### src/rtl/robo_limpa_tubos_pkg.sv
// Shared types for the pipe-cleaning robot controller: FSM states, decided actions
// and the 2-bit heading encoding used by the controller and its benches.
package robo_limpa_tubos_pkg;

  typedef enum logic [2:0] {
    SEARCH  = 3'd0,
    FOLLOW  = 3'd1,
    ADVANCE = 3'd2,
    ROT_A   = 3'd3,
    ROT_B   = 3'd4
  } state_t;

  typedef enum logic [1:0] {
    ACT_NONE   = 2'd0,
    ACT_FRONT  = 2'd1,
    ACT_TURN   = 2'd2,
    ACT_REMOVE = 2'd3
  } act_t;

  typedef enum logic [1:0] {
    ORI_N = 2'b00,
    ORI_S = 2'b01,
    ORI_E = 2'b10,
    ORI_W = 2'b11
  } orient_t;

  // Heading after one 90-degree left turn.
  function automatic orient_t rot_left(input orient_t o);
    case (o)
      ORI_N:   return ORI_W;
      ORI_W:   return ORI_S;
      ORI_S:   return ORI_E;
      default: return ORI_N;
    endcase
  endfunction

endpackage

### src/rtl/robo_limpa_tubos.sv
// Left-wall-following pipe-cleaning robot controller, deciding every second clock.
// Define ROBO_REMOVE_EN to enable debris/barrier removal; otherwise barriers act as walls.
module robo_limpa_tubos
  import robo_limpa_tubos_pkg::*;
(
  input  logic clock,
  input  logic reset,
  input  logic head,
  input  logic left,
  input  logic under,
  input  logic barrier,
  output logic front,
  output logic turn,
  output logic remove
);

  state_t state_q, state_d;
  act_t   act_d;
  logic   phase_q;
  logic   front_q, turn_q;
  logic   clear;
  logic   remove_req;

`ifdef ROBO_REMOVE_EN
  logic just_removed_q;
  logic remove_q;

  // A barrier just removed no longer blocks the cell ahead.
  assign clear      = ~head & (~barrier | just_removed_q);
  assign remove_req = (under | barrier) & ~just_removed_q;
  assign remove     = remove_q;
`else
  logic unused_under;

  assign unused_under = under;
  assign clear        = ~head & ~barrier;
  assign remove_req   = 1'b0;
  assign remove       = 1'b0;
`endif

  assign front = front_q;
  assign turn  = turn_q;

  // NOTE: every combinational output gets a default first so no path leaves it unassigned (no latch).
  always_comb begin
    state_d = state_q;
    act_d   = ACT_NONE;
    case (state_q)
      ROT_A: begin
        act_d   = ACT_TURN;
        state_d = ROT_B;
      end
      ROT_B: begin
        act_d   = ACT_TURN;
        state_d = FOLLOW;
      end
      default: begin
        if (remove_req) begin
          act_d = ACT_REMOVE;
        end else if (state_q == ADVANCE) begin
          act_d   = clear ? ACT_FRONT : ACT_TURN;
          state_d = clear ? FOLLOW : ROT_A;
        end else if (state_q == FOLLOW && !left) begin
          act_d   = ACT_TURN;
          state_d = ADVANCE;
        end else if (clear) begin
          act_d   = ACT_FRONT;
          state_d = (state_q == FOLLOW || left) ? FOLLOW : SEARCH;
        end else begin
          // Blocked: three left turns make the right turn.
          act_d   = ACT_TURN;
          state_d = ROT_A;
        end
      end
    endcase
  end

  // NOTE: sequential state uses non-blocking assignments so all registers update together.
  always_ff @(posedge clock) begin
    if (reset) begin
      phase_q        <= 1'b0;
      state_q        <= SEARCH;
      front_q        <= 1'b0;
      turn_q         <= 1'b0;
`ifdef ROBO_REMOVE_EN
      remove_q       <= 1'b0;
      just_removed_q <= 1'b0;
`endif
    end else begin
      phase_q <= ~phase_q;
      front_q <= 1'b0;
      turn_q  <= 1'b0;
`ifdef ROBO_REMOVE_EN
      remove_q <= 1'b0;
`endif
      if (phase_q) begin
        state_q <= state_d;
        front_q <= (act_d == ACT_FRONT);
        turn_q  <= (act_d == ACT_TURN);
`ifdef ROBO_REMOVE_EN
        remove_q       <= (act_d == ACT_REMOVE);
        just_removed_q <= (act_d == ACT_REMOVE);
`endif
      end
    end
  end

endmodule

### config.mk
export PLATFORM = asap7
export DESIGN_NAME = robo_limpa_tubos
export DESIGN_NICKNAME = d
export VERILOG_FILES = /design/src/rtl/robo_limpa_tubos_pkg.sv /design/src/rtl/robo_limpa_tubos.sv
export SDC_FILE = /design/constraint.sdc
export NUM_CORES = 1
export LEC_CHECK = 0
export BUFFER_PORTS_ARGS = -buffer_cell BUFx2_ASAP7_75t_R
export CAP_MARGIN = 40
export CELL_PAD_IN_SITES_DETAIL_PLACEMENT = 1
export CELL_PAD_IN_SITES_GLOBAL_PLACEMENT = 1
export CORE_AREA = 1 1 5.1 5.3
export CORNER = BC
export CTS_CLUSTER_DIAMETER = 15
export DETAILED_ROUTE_END_ITERATION = 8
export DIE_AREA = 0 0 6.1 6.3
export GPL_TIMING_DRIVEN = 0
export MAX_ROUTING_LAYER = M5
export PLACE_DENSITY = 0.62
export SYNTH_ARGS = -nofsm -noshare
export SYNTH_HDL_FRONTEND = slang
export SYNTH_SLANG_ARGS = --single-unit
### constraint.sdc
# times in ps, capacitances in fF
create_clock -name clock -period 205 [get_ports clock]
set_input_delay 20.5 -clock clock [delete_from_list [all_inputs] [get_ports clock]]
set_output_delay 20.5 -clock clock [all_outputs]
set_load 1 [all_outputs]
==> impl_metrics.csv, run 1 <==
group,metric,value,unit
synthesis,synth_cell_types,22,
clock_network,post-cts-setup-buffer-count,0,
route,ant_nets,0,
worst_setup_path,arrival,163,ps
place,place_congestion,0.485,
route,vias_per_cell,4.68,
synthesis,synth-simple-area-share,27.2,%
layout,fin_area,6.24,um^2
floorplanning,die_w,6.10,um
min_path,min_from,"reset",
layout,final_cells,78,
synthesis,syn-num-nets,45,
floorplanning,fp.coreArea,16.4,um^2
place,place_hpwl,74,um
sta,period_minus_slack,141,ps
worst_setup_path,reg2reg_from,"state_q[1]$_SDFFE_PP0P_",
layout,drive_above_1_share,52.1,%
clock_network,cts.repair.resized,0,
layout,areaGrowthSynthToFinish,32.5,%
worst_setup_path,start_kind,"flip-flop",
power_and_ir_drop,powerDensity,16800,mW/mm^2
power_and_ir_drop,vdd_ir_drop_max,3.56,mV
synthesis,ys_seq_area_share,37.2,%
synthesis,synth_top_area_cell,"DFFHQNx1",
sta,worst_slew_pin_slew,43.0,ps
sta,setup_viol,0,
route,drtIter0Drc,2,
status,outcome,"finished, final reports clean",
sta,maxSlewViolCount,0,
synthesis,synth-xor-area-share,0,%
floorplanning,io-pin-count,9,
floorplanning,die-area,38.4,um^2
synthesis,synth_area,4.71,um^2
worst_setup_path,slowest_delay,53,ps
global_routing,grt.overflow.total,0,
route,dr.pass1.iters,2,
layout,layout_commonest_cell,"BUFx2",
synthesis,syn_avg_cell_area,0.121,um^2
global_routing,grt.total_usage,4.25,%
floorplanning,initial_core_util,28.7,%
global_routing,grt_pass1_wl,157,um
clock_network,ctsHoldBuffers,0,
min_path,holdPathStages,2,
sta,fmax,7090,MHz
synthesis,ys_ff_latch,6,
worst_setup_path,rr_worst_depth,4,
worst_setup_path,end_kind,"flip-flop",
synthesis,yosysWarnings,1,
synthesis,synth_top_cell_area_share,37.2,%
route,wl_per_cell,1.13,um
sta,finalHoldViolations,0,
sta,finalClockSkew,0.848,ps
floorplanning,dieHeight,6.30,um
worst_setup_path,reg2reg_slack,64,ps
layout,diodes,0,
clock_network,cts_buffer_depth,2,
clock_network,htree_levels,1,
global_routing,grt_max_degree,9,
synthesis,synth_comb_area_leader,"simple AND/OR/NAND/NOR gates",
worst_setup_path,path_cells,"INVx1 -> OR4x1 -> OA211x2 -> AO21x2",
place,port_buffers,6,
sta,maxSlewHeadroom,86.6,%
synthesis,synth-compound-area-share,24.8,%
synthesis,synth_adder_area_share,0,%
min_path,hp-class,"in2reg",
sta,rsz0062_at_grt,"no",
route,vias,365,
layout,layout.nets,56,
layout,utilization,38.0,%
worst_setup_path,crit_slowest_cell,"DFFHQNx1",
place,dpl.cell_count,75,
layout,final_cell_mix,"11 x BUFx2, 6 x INVx1, 6 x DFFHQNx1",
flow_run,max_cap_violations,0,
clock_network,cts_buffers,3,
worst_setup_path,critPathTopFamily,"flip-flops",
synthesis,netlist_top_cells_area,"DFFHQNx1 37%, AND2x2 5.6%, INVx1 5.6%, OA211x2 5.0%, OA21x2 4.3%",
power_and_ir_drop,p_leak,3.35,nW
worst_setup_path,crit_fanout,7,
synthesis,syn-instance-count,39,
worst_setup_path,r2r_end,"state_q[0]$_SDFFE_PP0P_",
clock_network,cts.sinks,6,
sta,finalSetupTns,0,ps
min_path,hold_end,"state_q[2]$_SDFFE_PP0P_",
worst_setup_path,worstPathRequired,227,ps
clock_network,clk_latency,26,ps
worst_setup_path,criticalPathCategory,"reg2reg",
route,drcViolationCount,0,
place,dpl_cell_area,6.02,um^2
floorplanning,row_count,15,
clock_network,cts_tree,"built",
sta,period_share,68.8,%
route,wl,88,um
global_routing,grt_pass1_vias,391,
clock_network,clk_pin_slew_worst_paths,9,ps
clock_network,cts-root-buf,"BUFx2",
worst_setup_path,critPathBufInv,1,
[layer usage]
metal / wire length [um] / track usage, % / vias up
M1: - / - / 151
M6: 0 / - / 0
M4: 7 / 2.64 / 3
M7: 0 / - / -
M3: 47 / 7.00 / 22
M2: 31 / 5.71 / 189
M5: 1 / 0.544 / 0
[cells in the mapped netlist (all sizes together)]
library cell and number:
TIELO 1, AND4 1, AND3 1, OA211 2, OR4 3, OR2 2
AND2 3, DFFHQN 6, NOR2 1, NOR3 1, AO221 1, NAND2 1
AOI21 1, AO21 2, OA33 1, OAI21 1, BUF 2, INV 7
OA21 2
[worst max path at each step]
stage	start	endpoint	slack, ps	cells after the start
finish	state_q[1]$_SDFFE_PP0P_	state_q[0]$_SDFFE_PP0P_	64	4
global route	state_q[1]$_SDFFE_PP0P_	state_q[0]$_SDFFE_PP0P_	62	4
CTS	state_q[1]$_SDFFE_PP0P_	state_q[0]$_SDFFE_PP0P_	65	4
detailed placement	state_q[1]$_SDFFE_PP0P_	state_q[0]$_SDFFE_PP0P_	65	4
global placement	state_q[1]$_SDFFE_PP0P_	state_q[0]$_SDFFE_PP0P_	66	4
floorplan	state_q[1]$_SDFFE_PP0P_	state_q[0]$_SDFFE_PP0P_	71	4
[cell type report]
| type | instances | area, um^2 |
|---|---|---|
| repair buffers | 6 | 0.437 |
| flip-flops and latches | 6 | 1.75 |
| plain buffers | 2 | 0.146 |
| well taps | 30 | 0.875 |
| clock buffers | 3 | 0.219 |
| fillers | 123 | 10.2 |
| multi-input cells | 23 | 2.45 |
| inverters | 7 | 0.321 |
| tie cells | 1 | 0.0437 |
[per-stage QoR]
stage | setup slack [ps] | power, W | hold WS, ps
after floorplan | 71.2 | 0.0000661 | 15.2
after CTS | 65.0 | 0.000106 | 4.21
after detailed placement | 64.6 | 0.0000713 | 32.8
after global routing | 61.8 | 0.000109 | 4.62
after global placement | 66.3 | 0.0000709 | 32.6
final | 64.1 | 0.000105 | 4.57
[logic make-up after synthesis]
| kind of cell | Yosys count |
|---|---|
| and+or+nand+nor | 13 |
| AOI/OAI and AO/OA | 10 |
| buffers and inverters | 9 |
| DFF | 6 |
| other | 1 |
[worst register-to-register path: cells and delay by family, from the launching register on]
| family | cells | stage delay (ps) |
|---|---|---|
| AOI/OAI and AO/OA | 2 | 44 |
| DFF | 1 | 53 |
| and+or+nand+nor | 1 | 26 |
| buffers and inverters | 1 | 15 |
[sequential cells by signal (all words and copies together) (netlist names)]
name     count
front        1
phase_q      1
state_q      3
turn         1
[power breakdown]
part / leakage, nW / total [W] / switching, W / internal (W)
Sequential: 0.971 / 0.0000504 / 0.00000291 / 0.0000475
Clock: 0.130 / 0.0000347 / 0.0000153 / 0.0000194
Combinational: 2.25 / 0.0000198 / 0.00000889 / 0.0000109
Note: power is estimated with default switching activity, not from simulation.
==> run 2, diff against run 1 <==
--- a/config.mk
+++ b/config.mk
@@ -5,6 +5,7 @@
 export SDC_FILE = /design/constraint.sdc
 export NUM_CORES = 1
 export LEC_CHECK = 0
+export ABC_AREA = 1
 export BUFFER_PORTS_ARGS = -buffer_cell BUFx2_ASAP7_75t_R
 export CAP_MARGIN = 40
 export CELL_PAD_IN_SITES_DETAIL_PLACEMENT = 1
@@ -16,7 +17,7 @@
 export DIE_AREA = 0 0 6.1 6.3
 export GPL_TIMING_DRIVEN = 0
 export MAX_ROUTING_LAYER = M5
-export PLACE_DENSITY = 0.62
+export PLACE_DENSITY = 0.64
 export SYNTH_ARGS = -nofsm -noshare
 export SYNTH_HDL_FRONTEND = slang
 export SYNTH_SLANG_ARGS = --single-unit
==> constraint.sdc (replaced) <==
# times in ps, capacitances in fF
create_clock -name clock -period 140 [get_ports clock]
set_input_delay 14 -clock clock [delete_from_list [all_inputs] [get_ports clock]]
set_output_delay 14 -clock clock [all_outputs]
set_load 1 [all_outputs]
==> impl_metrics.csv, run 2 <==
group,metric,value,unit
flow_run,max_cap_violations,0,
route,wl_per_cell,0.926,um
global_routing,grt.total_usage,4.20,%
sta,worst_slew_pin_slew,49.5,ps
worst_setup_path,worstPathRequired,156,ps
worst_setup_path,path_cells,"INVx4 -> NOR3x1 -> INVx1 -> NAND3x1 -> OAI21x1",
global_routing,grt_max_degree,6,
clock_network,htree_levels,1,
sta,maxSlewViolCount,0,
floorplanning,io-pin-count,9,
worst_setup_path,start_kind,"flip-flop",
status,outcome,"finished, final reports clean",
worst_setup_path,crit_fanout,4,
place,place_hpwl,69,um
place,place_congestion,0.499,
place,dpl.cell_count,78,
layout,nFillCells,120,
sta,period_minus_slack,129,ps
synthesis,synth_ff_type,"DFFHQNx1",
sta,maxSlewHeadroom,84.5,%
route,drtIter0Drc,2,
synthesis,syn-num-nets,48,
clock_network,clk_latency,27,ps
synthesis,synth_top_area_cell,"DFFHQNx1",
power_and_ir_drop,vdd_ir_drop_max,3.50,mV
min_path,min_from,"reset",
layout,multiInputGateArea,2.61,um^2
clock_network,cts_buffer_depth,2,
min_path,hp-class,"in2reg",
place,place_ws,8.11,ps
power_and_ir_drop,p_leak,3.56,nW
worst_setup_path,reg2reg_from,"state_q[2]$_SDFFE_PP0P_",
synthesis,synth_common_cells,"7 x INVx1, 7 x NAND2x1, 6 x DFFHQNx1",
layout,drive_above_1_share,33.3,%
worst_setup_path,end_kind,"flip-flop",
layout,diodes,0,
floorplanning,die-area,38.4,um^2
synthesis,synth_area,5.06,um^2
worst_setup_path,crit_slowest_cell,"DFFHQNx1",
synthesis,yosysWarnings,1,
clock_network,cts.repair.resized,0,
place,port_buffers,6,
layout,regArea,1.75,um^2
layout,layout.nets,59,
synthesis,synthArstFlopShare,0,%
clock_network,cts.sinks,6,
sta,finalClockSkew,0.963,ps
route,dr.pass1.iters,2,
worst_setup_path,cp-startpoint,"state_q[2]$_SDFFE_PP0P_",
sta,rsz0062_at_grt,"no",
global_routing,grt_pass1_vias,335,
synthesis,syn-instance-count,42,
layout,utilization,40.2,%
power_and_ir_drop,powerDensity,23500,mW/mm^2
layout,layout_commonest_cell,"BUFx2",
layout,areaGrowthSynthToFinish,30.3,%
clock_network,cts_buffers,3,
route,vias,322,
layout,regMostFlops,"state_q",
worst_setup_path,arrival,146,ps
sta,period_share,92.4,%
floorplanning,dieHeight,6.30,um
floorplanning,row_count,15,
synthesis,synth_cell_types,17,
route,ant_nets,0,
global_routing,grt.overflow.total,0,
layout,largest_reg_flops,3,
clock_network,post-cts-setup-buffer-count,0,
clock_network,cts_tree,"built",
sta,setup_viol,0,
layout,final_cell_mix,"10 x BUFx2, 7 x INVx1, 7 x NAND2x1",
sta,fin_ws,10.6,ps
worst_setup_path,criticalPathCategory,"reg2reg",
floorplanning,fp.coreArea,16.4,um^2
synthesis,netlist_top_cells_area,"DFFHQNx1 35%, NAND2x1 12%, NOR2x1 8.6%, AOI21x1 6.9%, INVx1 6.1%",
sta,fmax,7730,MHz
synthesis,ys_seq_area_share,34.6,%
route,drcViolationCount,0,
clock_network,clk_pin_slew_worst_paths,10,ps
route,vias_per_cell,3.98,
synthesis,synth_top_cell_area_share,34.6,%
synthesis,ys_ff_latch,6,
floorplanning,die_w,6.10,um
layout,final_cells,81,
synthesis,syn_avg_cell_area,0.120,um^2
global_routing,grt_pass1_wl,145,um
clock_network,ctsHoldBuffers,0,
worst_setup_path,slowest_delay,50,ps
floorplanning,initial_core_util,30.8,%
route,wl,75,um
sta,finalHoldViolations,0,
clock_network,cts-root-buf,"BUFx2",
sta,finalSetupTns,0,ps
-- run 2: changes by cell type after synthesis, sizes merged, moves of 2 or more --
cell and delta:
NAND3 +2, OR4 -3, AND2 -3, OR2 -2, AOI21 +2, AO21 -2, INV +4, OA21 -2
NOR2 +5, NAND2 +6, OA211 -2
-- run 2: area by class of cell --
class,instances,area share (%)
Buffer,1,1.11
Clock buffer,3,3.32
Timing Repair Buffer,6,6.64
Sequential cell,6,26.5
Inverter,11,8.85
Tie cell,1,0.664
Multi-Input combinational cell,23,39.6
Tap cell,30,13.3
-- run 2: per-stage QoR --
stage	hold slack, ps	area, um^2	total power, W
final	1.53	6.59	0.000155
after global routing	1.57	6.59	0.000162
after CTS	1.18	6.59	0.000157
after detailed placement	30.7	6.37	0.000104
after global placement	30.4	6.37	0.000104
after floorplan	14.6	5.06	0.0000980
-- run 2: layer usage --
| layer | global-route usage (%) | routed length (um) |
|---|---|---|
| M2 | 6.03 | 27 |
| M3 | 5.78 | 37 |
| M4 | 1.95 | 7 |
| M5 | 2.29 | 3 |
| M6 | - | 0 |
| M7 | - | 0 |
-- run 2: cell families after synthesis --
family                 Yosys count  synth area share, %
AND/OR/NAND/NOR                 17                 37.8
buffers and inverters           12                 13.0
AO/OA/AOI/OAI                    6                 13.8
flip-flops                       6                 34.6
other                            1                0.865
-- run 2: final timing paths --
kind | end | slack (ps) | depth (start not counted)
hold reg to reg | phase_q$_SDFF_PP0_ | 46 | 2
setup reg to reg | state_q[1]$_SDFFE_PP0P_ | 11 | 5
hold / removal | phase_q$_SDFF_PP0_ | 2 | 2
setup / recovery | state_q[1]$_SDFFE_PP0P_ | 11 | 5
-- run 2: worst max-delay path, delay by kind of cell (launching register included) --
kind                   cells  cell delay (ps)
AND/OR/NAND/NOR            2               28
buffers and inverters      2               29
flip-flops                 1               50
AO/OA/AOI/OAI              1               10
-- run 2: report_power, final --
group          total [W]  internal (W)  switching [W]
sequential     0.0000750     0.0000696     0.00000545
combinational  0.0000271     0.0000108      0.0000163
clock          0.0000530     0.0000285      0.0000245
total           0.000155      0.000109      0.0000463
==> run 3, diff against run 2 <==
--- a/config.mk
+++ b/config.mk
@@ -5,7 +5,6 @@
 export SDC_FILE = /design/constraint.sdc
 export NUM_CORES = 1
 export LEC_CHECK = 0
-export ABC_AREA = 1
 export BUFFER_PORTS_ARGS = -buffer_cell BUFx2_ASAP7_75t_R
 export CAP_MARGIN = 40
 export CELL_PAD_IN_SITES_DETAIL_PLACEMENT = 1
@@ -13,11 +12,12 @@
 export CORE_AREA = 1 1 5.1 5.3
 export CORNER = BC
 export CTS_CLUSTER_DIAMETER = 15
+export CTS_CLUSTER_SIZE = 10
 export DETAILED_ROUTE_END_ITERATION = 8
 export DIE_AREA = 0 0 6.1 6.3
 export GPL_TIMING_DRIVEN = 0
 export MAX_ROUTING_LAYER = M5
-export PLACE_DENSITY = 0.64
+export PLACE_DENSITY = 0.62
 export SYNTH_ARGS = -nofsm -noshare
 export SYNTH_HDL_FRONTEND = slang
 export SYNTH_SLANG_ARGS = --single-unit
==> impl_metrics.csv, run 3 (synthesis results as in run 1) <==
group,metric,value,unit
status,outcome,"finished, final reports clean",
power_and_ir_drop,powerDensity,24500,mW/mm^2
power_and_ir_drop,cellInternalPower,0.000115,W
worst_setup_path,reg2reg_from,"state_q[2]$_SDFFE_PP0P_",
place,dpl.cell_count,75,
sta,period_minus_slack,137,ps
flow_run,max_cap_violations,0,
floorplanning,fp.coreArea,16.4,um^2
layout,layout.nets,57,
power_and_ir_drop,clkPwrFrac,33.0,%
layout,final_cells,79,
place,place_congestion,0.485,
sta,rsz0062_at_grt,"no",
place,dpl_cell_area,6.02,um^2
power_and_ir_drop,vdd_ir_drop_max,5.23,mV
floorplanning,dieHeight,6.30,um
worst_setup_path,path_cells,"INVx2 -> OR4x1 -> OA211x2 -> AO21x2",
power_and_ir_drop,pwr-share-comb,19.1,%
worst_setup_path,cp-startpoint,"state_q[2]$_SDFFE_PP0P_",
layout,layout_commonest_cell,"BUFx2",
sta,maxSlewHeadroom,88.9,%
min_path,holdPathStages,3,
clock_network,htree_levels,1,
layout,regMostFlops,"state_q",
sta,setup_viol,0,
layout,final_cell_mix,"12 x BUFx2, 6 x INVx1, 5 x DFFHQNx1",
global_routing,grt.total_usage,4.30,%
worst_setup_path,criticalPathCategory,"reg2reg",
place,port_buffers,6,
sta,finalHoldViolations,0,
sta,fmax,7310,MHz
floorplanning,die-area,38.4,um^2
clock_network,cts_buffer_depth,2,
route,ant_nets,0,
worst_setup_path,reg2reg_slack,3,ps
sta,finalClockSkew,0.885,ps
global_routing,grt_pass1_vias,396,
power_and_ir_drop,p_total,0.000155,W
layout,diodes,0,
min_path,hp-class,"in2reg",
floorplanning,die_w,6.10,um
layout,largest_reg_flops,3,
clock_network,post-cts-setup-buffer-count,0,
layout,drive_above_1_share,55.1,%
min_path,min_from,"reset",
layout,fin_area,6.33,um^2
power_and_ir_drop,pwr-share-seq,47.9,%
clock_network,clk_pin_slew_worst_paths,9,ps
power_and_ir_drop,p_sw,0.0000400,W
clock_network,cts_buffers,3,
worst_setup_path,r2r_end,"state_q[0]$_SDFFE_PP0P_",
worst_setup_path,slowest_delay,47,ps
worst_setup_path,crit_fanout,7,
worst_setup_path,rr_worst_depth,4,
clock_network,cts-root-buf,"BUFx2",
clock_network,cts.sinks,6,
floorplanning,io-pin-count,9,
worst_setup_path,start_kind,"flip-flop",
sta,worst_slew_pin_slew,35.5,ps
layout,areaGrowthSynthToFinish,34.4,%
global_routing,grt_pass1_wl,159,um
route,vias_per_cell,4.75,
worst_setup_path,crit_slowest_cell,"DFFHQNx1",
route,drtIter0Drc,6,
floorplanning,row_count,15,
route,wl_per_cell,1.11,um
sta,period_share,97.7,%
route,wl,88,um
floorplanning,initial_core_util,28.7,%
global_routing,grt_max_degree,9,
global_routing,grt.overflow.total,0,
worst_setup_path,critPathCapture,"state_q[0]$_SDFFE_PP0P_",
place,place_hpwl,74,um
route,drcViolationCount,0,
clock_network,cts_tree,"built",
power_and_ir_drop,p_leak,3.43,nW
worst_setup_path,worstPathRequired,162,ps
route,dr.pass1.iters,2,
clock_network,clk_latency,26,ps
worst_setup_path,arrival,159,ps
power_and_ir_drop,swShare,25.9,%
worst_setup_path,end_kind,"flip-flop",
sta,maxSlewViolCount,0,
route,vias,375,
==> run 3: changes by cell type in the layout (fill, tap and decap cells not counted), moves of 2 or more <==
cell,previous run,this run
OA211x2,0,2
OR4x1,0,2
AND2x2,0,3
NAND2x1,7,1
NOR2x1,5,1
OA21x2,0,2
BUFx2,10,12
OR2x2,0,2
AOI21x1,3,1
==> run 3: what timing repair did <==
item / 4_1_cts / 5_1_grt
resized for setup: 1 / 0
endpoints found under the hold margin: 1 / 0
endpoints found under the setup margin: 1 / 0
hold buffers: 1 / 0
==> run 3: area by class of cell <==
class / instances / area (um^2)
Timing Repair Buffer: 7 / 0.510
Inverter: 7 / 0.321
Multi-Input combinational cell: 23 / 2.45
Tie cell: 1 / 0.0437
Tap cell: 30 / 0.875
Clock buffer: 3 / 0.219
Sequential cell: 6 / 1.76
Fill cell: 125 / 10.1
Buffer: 2 / 0.146
==> run 3: metrics by stage <==
step	hold slack (ps)	utilization, %	setup WS, ps	TNS (ps)
5_1_grt	9.70	38.6	1.64	0
3_3_place_gp	26.1	36.7	1.28	0
4_1_cts	8.91	38.6	4.13	0
3_5_place_dp	26.3	36.7	-0.412	-0.412
6_report	9.18	38.6	3.19	0
2_1_floorplan	8.73	-	6.22	0
==> run 3: metal layers <==
layer  track usage [%]  wire [um]
M2                5.51         31
M3                7.16         47
M4                2.87          8
M5               0.544          1
M6                   -          0
M7                   -          0
==> run 3: worst min path at each step <==
stage	to	slack [ps]
3_5_place_dp	state_q[2]$_SDFFE_PP0P_	26
4_1_cts	state_q[2]$_SDFFE_PP0P_	9
3_3_place_gp	state_q[2]$_SDFFE_PP0P_	26
5_1_grt	state_q[2]$_SDFFE_PP0P_	10
6_report	state_q[2]$_SDFFE_PP0P_	9
2_1_floorplan	state_q[2]$_SDFFE_PP0P_	9
==> run 3: power by group through the flow <==
stage | registers, W | logic, W | clock network (W)
final | 0.0000742 | 0.0000295 | 0.0000511
after global routing | 0.0000744 | 0.0000310 | 0.0000545
after CTS | 0.0000742 | 0.0000296 | 0.0000523
after detailed placement | 0.0000754 | 0.0000289 | 0
after global placement | 0.0000754 | 0.0000284 | 0
after floorplan | 0.0000748 | 0.0000220 | 0
==> run 3: worst max-delay path: cells and delay by family (launching register included) <==
family | cells | cell delay, ps
AND/OR/NAND/NOR | 1 | 25
AO/OA/AOI/OAI | 2 | 44
buffers and inverters | 1 | 16
flip-flops | 1 | 47
